**src/rtl/ram_arbiter.sv**
```systemverilog
// ============================================================================
// Module      : ram_arbiter
// Description : Two-master arbiter for the single-port cpu_ram. Master 0 is
//               the CPU bus path, master 1 the audio DMA engine. Grants are
//               round-robin, and an urgent flag lets master 1 win when the
//               audio FIFO is starving.
// Revision    : 1.0 - initial release
// ============================================================================
`default_nettype none

module ram_arbiter #(
    parameter int ADDR_W = 15,
    parameter int DATA_W = 32
) (
    input  logic                  clk,
    input  logic                  reset,

    input  logic                  m0_valid,
    output logic                  m0_ready,
    input  logic [ADDR_W-1:0]     m0_addr,
    input  logic [DATA_W-1:0]     m0_wdata,
    input  logic [DATA_W/8-1:0]   m0_wstrb,
    output logic [DATA_W-1:0]     m0_rdata,

    input  logic                  m1_valid,
    output logic                  m1_ready,
    input  logic [ADDR_W-1:0]     m1_addr,
    input  logic [DATA_W-1:0]     m1_wdata,
    input  logic [DATA_W/8-1:0]   m1_wstrb,
    output logic [DATA_W-1:0]     m1_rdata,
    input  logic                  m1_urgent,

    output logic                  ram_valid,
    input  logic                  ram_ready,
    output logic [ADDR_W-1:0]     ram_addr,
    output logic [DATA_W-1:0]     ram_wdata,
    output logic [DATA_W/8-1:0]   ram_wstrb,
    input  logic [DATA_W-1:0]     ram_rdata,

    output logic                  busy
);

    localparam int STRB_W = DATA_W / 8;

    typedef enum logic [1:0] {
        IDLE = 2'd0,
        GNT0 = 2'd1,
        GNT1 = 2'd2
    } state_t;

    state_t              state_q, state_d;
    logic                last_q, last_d;
    logic                ram_valid_q, ram_valid_d;
    logic [ADDR_W-1:0]   ram_addr_q, ram_addr_d;
    logic [DATA_W-1:0]   ram_wdata_q, ram_wdata_d;
    logic [STRB_W-1:0]   ram_wstrb_q, ram_wstrb_d;

    // Master 1 wins an IDLE decision when it is the only requester, when it
    // is urgent, or on a tie where master 0 was served last.
    logic pick1;
    assign pick1 = m1_valid && (!m0_valid || m1_urgent || !last_q);

    // Next-state logic: arbitrate in IDLE, hold the request until the RAM acks.
    always_comb begin
        state_d     = state_q;
        last_d      = last_q;
        ram_valid_d = ram_valid_q;
        ram_addr_d  = ram_addr_q;
        ram_wdata_d = ram_wdata_q;
        ram_wstrb_d = ram_wstrb_q;
        case (state_q)
            IDLE: begin
                if (pick1) begin
                    state_d     = GNT1;
                    ram_valid_d = 1'b1;
                    ram_addr_d  = m1_addr;
                    ram_wdata_d = m1_wdata;
                    ram_wstrb_d = m1_wstrb;
                end else if (m0_valid) begin
                    state_d     = GNT0;
                    ram_valid_d = 1'b1;
                    ram_addr_d  = m0_addr;
                    ram_wdata_d = m0_wdata;
                    ram_wstrb_d = m0_wstrb;
                end
            end
            GNT0: begin
                // The transfer always completes, even if master 0 withdrew.
                if (ram_ready) begin
                    state_d     = IDLE;
                    ram_valid_d = 1'b0;
                    last_d      = 1'b0;
                end
            end
            GNT1: begin
                if (ram_ready) begin
                    state_d     = IDLE;
                    ram_valid_d = 1'b0;
                    last_d      = 1'b1;
                end
            end
            default: begin
                state_d     = IDLE;
                ram_valid_d = 1'b0;
            end
        endcase
    end

    // State and registered RAM-side outputs; last resets to 1 so m0 wins the first tie.
    always_ff @(posedge clk) begin
        if (reset) begin
            state_q     <= IDLE;
            last_q      <= 1'b1;
            ram_valid_q <= 1'b0;
            ram_addr_q  <= '0;
            ram_wdata_q <= '0;
            ram_wstrb_q <= '0;
        end else begin
            state_q     <= state_d;
            last_q      <= last_d;
            ram_valid_q <= ram_valid_d;
            ram_addr_q  <= ram_addr_d;
            ram_wdata_q <= ram_wdata_d;
            ram_wstrb_q <= ram_wstrb_d;
        end
    end

    // Completion is combinational from ram_ready; a withdrawn master gets no ack.
    logic ack0, ack1;
    always_comb begin
        ack0     = (state_q == GNT0) && ram_ready && m0_valid;
        ack1     = (state_q == GNT1) && ram_ready && m1_valid;
        m0_ready = ack0;
        m1_ready = ack1;
        m0_rdata = ack0 ? ram_rdata : '0;
        m1_rdata = ack1 ? ram_rdata : '0;
    end

    assign ram_valid = ram_valid_q;
    assign ram_addr  = ram_addr_q;
    assign ram_wdata = ram_wdata_q;
    assign ram_wstrb = ram_wstrb_q;
    assign busy      = (state_q != IDLE);

endmodule

`default_nettype wire

```
**config.mk**
```make
export PLATFORM = asap7
export DESIGN_NAME = ram_arbiter
export DESIGN_NICKNAME = d
export VERILOG_FILES = /design/src/rtl/ram_arbiter.sv
export SDC_FILE = /design/constraint.sdc
export NUM_CORES = 1
export LEC_CHECK = 0
export BUFFER_PORTS_ARGS = -buffer_cell BUFx4_ASAP7_75t_R
export CORE_UTILIZATION = 44
export CORNER = BC
export CTS_BUF_LIST = BUFx16f_ASAP7_75t_R
export DETAILED_ROUTE_END_ITERATION = 8
export PLACE_DENSITY = 0.84
export SYNTH_ARGS = -nofsm -noshare
export SYNTH_HDL_FRONTEND = slang
export SYNTH_SLANG_ARGS = --single-unit
```
**constraint.sdc**
```tcl
# times in ps, capacitances in fF
create_clock -name clk -period 205 [get_ports clk]
set_input_delay 30.75 -clock clk [delete_from_list [all_inputs] [get_ports clk]]
set_output_delay 30.75 -clock clk [all_outputs]
set_load 1 [all_outputs]
```
**asap7_excerpts/config.mk**
```make
# Some lines of asap7/config.mk
# The design's config.mk overrides what is set with ?=.
export DONT_USE_CELLS          = *x1p*_ASAP7* *xp*_ASAP7*
export DONT_USE_CELLS          += SDF* ICG*
export PLACE_DENSITY ?= 0.60
export MIN_ROUTING_LAYER       ?= M2
export MIN_CLK_ROUTING_LAYER   ?= M4
export MAX_ROUTING_LAYER       ?= M7
```
**asap7_excerpts/tech.lef**
```lef
# Some lines of asap7/lef/asap7_tech_1x_201209.lef
LAYER M1
  TYPE ROUTING ;
  DIRECTION VERTICAL ;
  PITCH 0.036 ;
  WIDTH 0.018 ;
END M1
LAYER M2
  TYPE ROUTING ;
  DIRECTION HORIZONTAL ;
  WIDTH 0.018 ;
  PITCH 0.045 0.036 ;
END M2
LAYER M3
  TYPE ROUTING ;
  DIRECTION VERTICAL ;
  PITCH 0.036 ;
  WIDTH 0.018 ;
END M3
LAYER M4
  TYPE ROUTING ;
  DIRECTION HORIZONTAL ;
  PITCH 0.048 ;
  WIDTH 0.024 ;
END M4
LAYER M5
  TYPE ROUTING ;
  DIRECTION VERTICAL ;
  PITCH 0.048 ;
  WIDTH 0.024 ;
END M5
LAYER M6
  TYPE ROUTING ;
  DIRECTION HORIZONTAL ;
  PITCH 0.064 ;
  WIDTH 0.032 ;
END M6
LAYER M7
  TYPE ROUTING ;
  DIRECTION VERTICAL ;
  PITCH 0.064 ;
  WIDTH 0.032 ;
  TYPE ROUTING ;
  DIRECTION VERTICAL ;
END M7
# Some lines of asap7/lef/asap7sc7p5t_28_R_1x_220121a.lef
SITE asap7sc7p5t
  CLASS CORE ;
  SIZE 0.054 BY 0.270 ;
END asap7sc7p5t
```
**asap7_excerpts/setRC.tcl**
```tcl
# Some lines of asap7/setRC.tcl
# kohm/um and fF/um, for estimates until the routed wires are extracted.
set_layer_rc -layer M2 -resistance 4.62311E-02 -capacitance 1.84542E-01
set_layer_rc -layer M3 -resistance 3.63251E-02 -capacitance 1.53955E-01
set_layer_rc -layer M4 -resistance 2.03083E-02 -capacitance 1.89434E-01
set_layer_rc -layer M5 -resistance 1.93005E-02 -capacitance 1.71593E-01
set_layer_rc -layer M6 -resistance 1.18619E-02 -capacitance 1.76146E-01
set_layer_rc -layer M7 -resistance 1.25311E-02 -capacitance 1.47030E-01
set_wire_rc -signal -resistance 3.23151E-02 -capacitance 1.73323E-01
set_wire_rc -clock -resistance 5.13971E-02 -capacitance 1.44549E-01
```
**asap7_excerpts/cells.lib**
```liberty
/* An excerpt, not the whole library; the values are those that the flow read. It holds, for a
   selection of cell families, the type with the most total area after synthesis. It also covers
   part of the worst setup path after synthesis. Delay tables are given for some arcs of that path.
   Of an arc's conditions, only those that set its delay on the path are kept. Units and nominal
   conditions, the same in each file, are given once. Other cells, attributes and tables are
   omitted. */
/* asap7/lib/NLDM/asap7sc7p5t_AO_RVT_FF_nldm_211120.lib.gz */
library (asap7sc7p5t_AO_RVT_FF_nldm_211120) {
  delay_model : table_lookup;
  capacitive_load_unit (1,ff);
  leakage_power_unit : "1pW";
  time_unit : "1ps";
  voltage_unit : "1V";
  input_threshold_pct_fall : 50;
  input_threshold_pct_rise : 50;
  nom_temperature : 0;
  nom_voltage : 0.77;
  output_threshold_pct_fall : 50;
  output_threshold_pct_rise : 50;
  slew_lower_threshold_pct_fall : 10;
  slew_lower_threshold_pct_rise : 10;
  slew_upper_threshold_pct_fall : 90;
  slew_upper_threshold_pct_rise : 90;
  operating_conditions (PVT_0P77V_0C) {
    process : 1;
    temperature : 0;
    voltage : 0.77;
  }
  cell (AO221x1_ASAP7_75t_R) {
    area : 0.1458;
    leakage_power () {
      value : 77.6341;
    }
    pin (Y) {
      direction : output;
      function : "(A1 * A2) + (B1 * B2) + (C)";
    }
    pin (A1) {
      direction : input;
      capacitance : 0.524398;
      rise_capacitance : 0.51688;
      fall_capacitance : 0.524398;
    }
    pin (A2) {
      direction : input;
      capacitance : 0.490212;
      rise_capacitance : 0.487368;
      fall_capacitance : 0.490212;
    }
    pin (B1) {
      direction : input;
      capacitance : 0.570435;
      rise_capacitance : 0.570421;
      fall_capacitance : 0.570435;
    }
    pin (B2) {
      direction : input;
      capacitance : 0.537586;
      rise_capacitance : 0.537586;
      fall_capacitance : 0.532511;
    }
    pin (C) {
      direction : input;
      capacitance : 0.534412;
      rise_capacitance : 0.526688;
      fall_capacitance : 0.534412;
    }
  }
}
/* asap7/lib/NLDM/asap7sc7p5t_OA_RVT_FF_nldm_211120.lib.gz */
library (asap7sc7p5t_OA_RVT_FF_nldm_211120) {
  lu_table_template (delay_template_7x7_x1) {
    variable_1 : input_net_transition;
    variable_2 : total_output_net_capacitance;
  }
  cell (OA211x2_ASAP7_75t_R) {
    area : 0.11664;
    pin (Y) {
      direction : output;
      function : "(A1 * B * C) + (A2 * B * C)";
      timing () {
        related_pin : "C";
        timing_sense : positive_unate;
        timing_type : combinational;
        when : "(A1 * A2 * B)";
        cell_fall (delay_template_7x7_x1) {
          index_1 ("5, 10, 20, 40, 80, 160, 320");
          index_2 ("1.44, 2.88, 5.76, 11.52, 23.04, 46.08, 92.16");
          values ( \
            "27.1437, 30.0481, 34.6625, 42.3958, 56.3538, 83.3534, 137.074", \
            "28.6706, 31.5883, 36.2155, 43.9349, 57.895, 84.929, 138.605", \
            "31.9513, 34.8739, 39.486, 47.2416, 61.2327, 88.2592, 141.959", \
            "39.046, 41.9706, 46.5695, 54.2892, 68.2576, 95.2904, 148.977", \
            "51.105, 54.2167, 59.0118, 66.8086, 80.8461, 107.709, 161.442", \
            "68.6112, 72.0345, 77.2663, 85.5249, 99.8177, 126.838, 180.398", \
            "94.7547, 98.6063, 104.514, 113.382, 128.08, 155.176, 208.584" \
          );
        }
      }
    }
    pin (A1) {
      direction : input;
      capacitance : 0.541166;
      rise_capacitance : 0.536639;
      fall_capacitance : 0.541166;
    }
    pin (A2) {
      direction : input;
      capacitance : 0.570419;
      rise_capacitance : 0.570067;
      fall_capacitance : 0.570419;
    }
    pin (B) {
      direction : input;
      capacitance : 0.437017;
      rise_capacitance : 0.437017;
      fall_capacitance : 0.430291;
    }
    pin (C) {
      direction : input;
      capacitance : 0.447261;
      rise_capacitance : 0.447261;
      fall_capacitance : 0.439142;
    }
  }
}
/* asap7/lib/NLDM/asap7sc7p5t_SIMPLE_RVT_FF_nldm_211120.lib.gz */
library (asap7sc7p5t_SIMPLE_RVT_FF_nldm_250407) {
  cell (AND2x2_ASAP7_75t_R) {
    area : 0.08748;
    cell_leakage_power : 91.3895;
    leakage_power () {
      value : 91.3895;
    }
    pin (Y) {
      direction : output;
      function : "(A * B)";
    }
    pin (A) {
      direction : input;
      capacitance : 0.565527;
      rise_capacitance : 0.565527;
      fall_capacitance : 0.554236;
    }
    pin (B) {
      direction : input;
      capacitance : 0.577011;
      rise_capacitance : 0.576139;
      fall_capacitance : 0.577011;
    }
  }
  cell (NOR2x1_ASAP7_75t_R) {
    area : 0.08748;
    cell_leakage_power : 45.8729;
    leakage_power () {
      value : 45.8729;
    }
    pin (Y) {
      direction : output;
      function : "(!A * !B)";
    }
    pin (A) {
      direction : input;
      capacitance : 1.08944;
      rise_capacitance : 1.05275;
      fall_capacitance : 1.08944;
    }
    pin (B) {
      direction : input;
      capacitance : 1.10419;
      rise_capacitance : 1.10419;
      fall_capacitance : 1.10223;
    }
  }
}
/* asap7/lib/NLDM/asap7sc7p5t_SEQ_RVT_FF_nldm_220123.lib */
library (asap7sc7p5t_SEQ_RVT_FF_nldm_220123) {
  lu_table_template (delay_template_7x7) {
    variable_1 : input_net_transition;
    variable_2 : total_output_net_capacitance;
  }
  cell (DFFHQNx1_ASAP7_75t_R) {
    area : 0.2916;
    leakage_power () {
      value : 150.698;
    }
    pin (QN) {
      direction : output;
      function : "IQN";
      timing () {
        related_pin : "CLK";
        timing_sense : non_unate;
        timing_type : rising_edge;
        cell_fall (delay_template_7x7) {
          index_1 ("5, 10, 20, 40, 80, 160, 320");
          index_2 ("0.72, 1.44, 2.88, 5.76, 11.52, 23.04, 46.08");
          values ( \
            "32.221, 35.789, 41.5655, 50.4255, 65.2031, 92.4605, 145.878", \
            "33.746, 37.3171, 43.095, 51.954, 66.7169, 93.9906, 147.409", \
            "36.461, 40.0331, 45.8049, 54.6668, 69.46, 96.7046, 150.123", \
            "40.3932, 43.9543, 49.7248, 58.5865, 73.3693, 100.627, 154.045", \
            "45.564, 49.1282, 54.8955, 63.7651, 78.5317, 105.809, 159.231", \
            "52.3004, 55.8437, 61.6145, 70.4879, 85.2735, 112.537, 165.966", \
            "60.604, 64.1543, 69.9242, 78.7897, 93.5819, 120.861, 174.31" \
          );
        }
      }
    }
    pin (CLK) {
      direction : input;
      capacitance : 0.52201;
      rise_capacitance : 0.517449;
      fall_capacitance : 0.52201;
    }
    pin (D) {
      direction : input;
      capacitance : 0.62135;
      rise_capacitance : 0.62135;
      fall_capacitance : 0.619256;
    }
    ff (IQN,IQNN) {
      clocked_on : "CLK";
      next_state : "!D";
    }
  }
}
```
# The excerpt's cells in the synthesized netlist
# cell_type count total_area_um2
set synth_cells_by_type {}
lappend synth_cells_by_type {DFFHQNx1 55 16.038}
lappend synth_cells_by_type {AND2x2 88 7.698}
lappend synth_cells_by_type {AO221x1 51 7.436}
lappend synth_cells_by_type {NOR2x1 52 4.549}
lappend synth_cells_by_type {OA211x2 1 0.117}
lappend synth_cells_by_type {{types not in the excerpt (14)} 130 11.081}
lappend synth_cells_by_type {{all cells} 377 46.918}

# Slew, load and delay along the worst setup path after synthesis
# Ideal clock, no wire load.
dict set report synth_launch {
  path_kind {register to register}
  launch_clk_at_ps 0.0
}
# cell_type arc edge_in_out in_slew_ps output_load_fF cell_delay_ps t_out_ps
set synth_path_arcs {}
lappend synth_path_arcs {DFFHQNx1 {CLK to QN} {rise to fall} 0.0 1.33 33.7 33.7}
lappend synth_path_arcs {BUFx6f {A to Y} {fall to fall} 16.7 6.40 17.4 51.1}
lappend synth_path_arcs {OA211x2 {C to Y} {fall to fall} 9.1 1.09 27.7 78.7}
lappend synth_path_arcs {BUFx4f {A to Y} {fall to fall} 10.4 6.86 17.5 96.3}
lappend synth_path_arcs {BUFx3 {A to Y} {fall to fall} 11.9 11.02 23.1 119.3}
lappend synth_path_arcs {NOR2x1 {B to Y} {fall to rise} 21.2 0.53 8.5 127.8}
lappend synth_path_arcs {AO221x1 {C to Y} {rise to rise} 11.1 1.09 16.6 144.4}
lappend synth_path_arcs {AND2x4 {B to Y} {rise to rise} 11.9 0.62 14.0 158.4}
dict set report synth_capture {
  t_arrival_ps 158.4
  t_required_ps 190.0
  path_slack_ps 31.6
}

==> results.sh <==
export IMPL_outcome="complete, but fails checks"
export IMPL_violations="setup timing"
export IMPL_worstPathMaxFanout=12
export IMPL_rsz0062_at_grt="true"
export IMPL_ys_top_cells_by_area="DFFHQNx1 (34%), AND2x2 (16%), AO221x1 (16%)"
export IMPL_die_h_um=12.33
export IMPL_synthArstFlopShare=0
export IMPL_nets=769
export IMPL_gp_congestion=0.5652
export IMPL_clock_sinks=55
export IMPL_tightest_slew_ps=99.30
export IMPL_synth_comb_area_leader="simple AND/OR/NAND/NOR gates"
export IMPL_initial_utilization=0.4577
export IMPL_clkTransAtPathRegs_ps=11
export IMPL_area_delta_synth_final_pct=63.92
export IMPL_ys_seq_area_frac=0.3418
export IMPL_syn_inst=377
export IMPL_synth_xor_area_share=0
export IMPL_hpwl_mm=1.160
export IMPL_io_buffers=258
export IMPL_ys_ff_latch=55
export IMPL_cap_violations=0
export IMPL_setup_viol=52
export IMPL_seq_power_share=0.373
export IMPL_detail_route_antenna_nets=0
export IMPL_drv_slew=0
export IMPL_p_sw_uw=349.0
export IMPL_cts_buffers=5
export IMPL_rows=37
export IMPL_ys_flop_type="DFFHQNx1"
export IMPL_slowest_delay_ps=50
export IMPL_cts_tree="done"
export IMPL_finalPower_mw=1.322
export IMPL_clockBufferDepth=2
export IMPL_synth_compound_area_frac=0.1790
export IMPL_grt_total_usage=0.1132
export IMPL_fmaxAchievable_mhz=4782
export IMPL_p_leak_nw=54.18
export IMPL_drc=0
export IMPL_critical_path_arrival_ps=178
export IMPL_grt_max_degree=56
export IMPL_end_kind="output port"
export IMPL_dr_wl_m3_um=623
export IMPL_m2Wirelength_um=473
export IMPL_critPathRequiredTime_ps=174
export IMPL_drt_total_wl_mm=1.447
export IMPL_combPwrFrac=0.332
export IMPL_wl_per_cell_um=2.055
export IMPL_critPathSlowestCell="DFFHQNx2"
export IMPL_synthSimpleGateAreaFrac=0.3630
export IMPL_syn_nets=517
export IMPL_fin_util=0.7504
export IMPL_clockRootBuffer="BUFx16f"
export IMPL_hold_viol=0
export IMPL_sw_frac_of_total=0.2639
export IMPL_grt_pass1_vias=4371
export IMPL_clkPwrFrac=0.295
export IMPL_drive_above_1_share=0.6492
export IMPL_clock_latency_ps=32
export IMPL_irDropWorstVdd_mv=9.236
export IMPL_drt_initial_drc_count=129
export IMPL_dr_wl_m4_um=190
export IMPL_relSlewSlack=0.6897
export IMPL_period_minus_slack_ps=209.1
export IMPL_n_antenna_cell=0
export IMPL_period_share=1.020
export IMPL_grt_ovfl_total=0
export IMPL_power_internal_uw=973.4
export IMPL_fp_dieW_um=12.33
export IMPL_cp_cell_sequence="INVx2 -> AND4x2 -> BUFx6f -> AND2x2 -> BUFx4"
export IMPL_hold_path_depth=3
export IMPL_ios=259
export IMPL_start_kind="flip-flop"
export IMPL_setup_tns_ps=-120.6
export IMPL_vias=4291
export IMPL_synth_top_area_share=0.3418
export IMPL_synth_largest_area_cell="DFFHQNx1"
export IMPL_skew_ps=2.147
export IMPL_r2r_cells=7
export IMPL_yosys_warnings=1
export IMPL_synth_adder_area_share=0.002797
export IMPL_viasPerCell=6.095
export IMPL_ys_types=19
export IMPL_firstDrtPassIters=4
export IMPL_post_place_ws_ps=16.11
export IMPL_cts_max_level=2
export IMPL_cts_hold_buf=0
export IMPL_final_setup_worst_slack_ps=-4.131
export IMPL_power_density_mw_per_mm2=17190
export IMPL_path_class="reg2out"
export IMPL_dieArea_um2=151.9
export IMPL_coreArea_um2=102.5
export IMPL_synth_area_um2=46.92
export IMPL_hp_class="in2reg"
export IMPL_syn_avg_cell_area_um2=0.1245
export IMPL_grt_first_pass_wirelength_mm=2.200
[power by group through the flow]
stage,clock (mW),combinational [mW],sequential [mW]
final,0.390,0.440,0.493
after global routing,0.402,0.456,0.495
after CTS,0.391,0.440,0.494
after detailed placement,0,0.433,0.503
after global placement,0,0.430,0.503
after floorplan,0,0.252,0.499
[final timing paths]
kind	start	endpoint	slack, ps
setup reg to reg	state_q[0]	ram_addr[1]	6
setup / recovery	state_q[1]	m1_rdata[16]	-4
hold reg to reg	ram_valid	ram_valid	58
hold / removal	m1_wdata[13]	ram_wdata[13]	30
[metal layers]
metal  GRT usage  part of all wire
M7             0                 0
M6             0                 0
M5       0.06178              0.11
M4       0.05052              0.13
M3        0.2206              0.43
M2        0.2258              0.33
[cell families (layout without fill, tap and decap cells)]
kind of cell             after synthesis  count (layout)
AND/OR/NAND/NOR                      175             175
buffers and inverters                 86             339
AO/OA/AOI/OAI                         60              60
flip-flops                            55              55
adder cells (fa/ha/maj)                1               1
[layout by cell type, fill, tap and decap left out, drive strengths merged]
cell,instances
AND3,3
BUF,279
MAJ,1
CKINVDC,1
NAND2,2
AND2,116
OA211,1
AO21,3
AO221,51
NOR2,52
AND4,2
DFFHQN,55
OA21,4
INV,59
AOI211,1
[sequential cells by signal, summed over array words and instances, names as in the netlist]
signal and count:
ram_valid 1, ram_addr 15, ram_wstrb 4, ram_wdata 32, state_q 2, last_q 1
[worst max-delay path: cells and delay by family (launching register included)]
kind | cells | cell delay (ps)
flops | 1 | 50
simple gates | 2 | 48
buf+inv | 3 | 46
[repair_timing]
| action | 4_1_cts | 5_1_grt |
|---|---|---|
| hold endpoints to repair | 0 | 0 |
| setup endpoints to repair | 55 | 64 |
| pin swaps | 1 | 0 |
| gates cloned | 1 | 0 |
| setup buffers | 2 | 0 |
| gates resized for setup | 15 | 10 |
[final cells by class]
cell class / count / area, um^2
clock buffer: 5 / 1.604
clock inverter: 3 / 0.4374
fill: 522 / 25.59
inverter: 57 / 2.522
multi-input combinational: 236 / 25.75
sequential: 55 / 16.05
tap: 74 / 2.158
timing repair buffer: 274 / 28.39
[synth_stat cells, types with 2 or more instances]
cell type / count
AO21x1: 3
BUFx3: 2
BUFx6f: 7
INVx1: 57
AND2x4: 28
AND2x2: 88
DFFHQNx1: 55
AO221x1: 51
BUFx4f: 4
OA21x2: 4
BUFx2: 16
AND4x1: 2
AND3x1: 3
NOR2x1: 52
[stage by stage]
stage                     instances  hold slack (ps)  cell area (um^2)
after floorplan                 377            48.44             46.92
after global placement          693            55.89             73.95
after detailed placement        693            56.60             73.95
after CTS                       704            30.08             76.55
after global routing            704            29.28             76.91
final                           704            30.12             76.91
(Power assumes the default switching activity.)
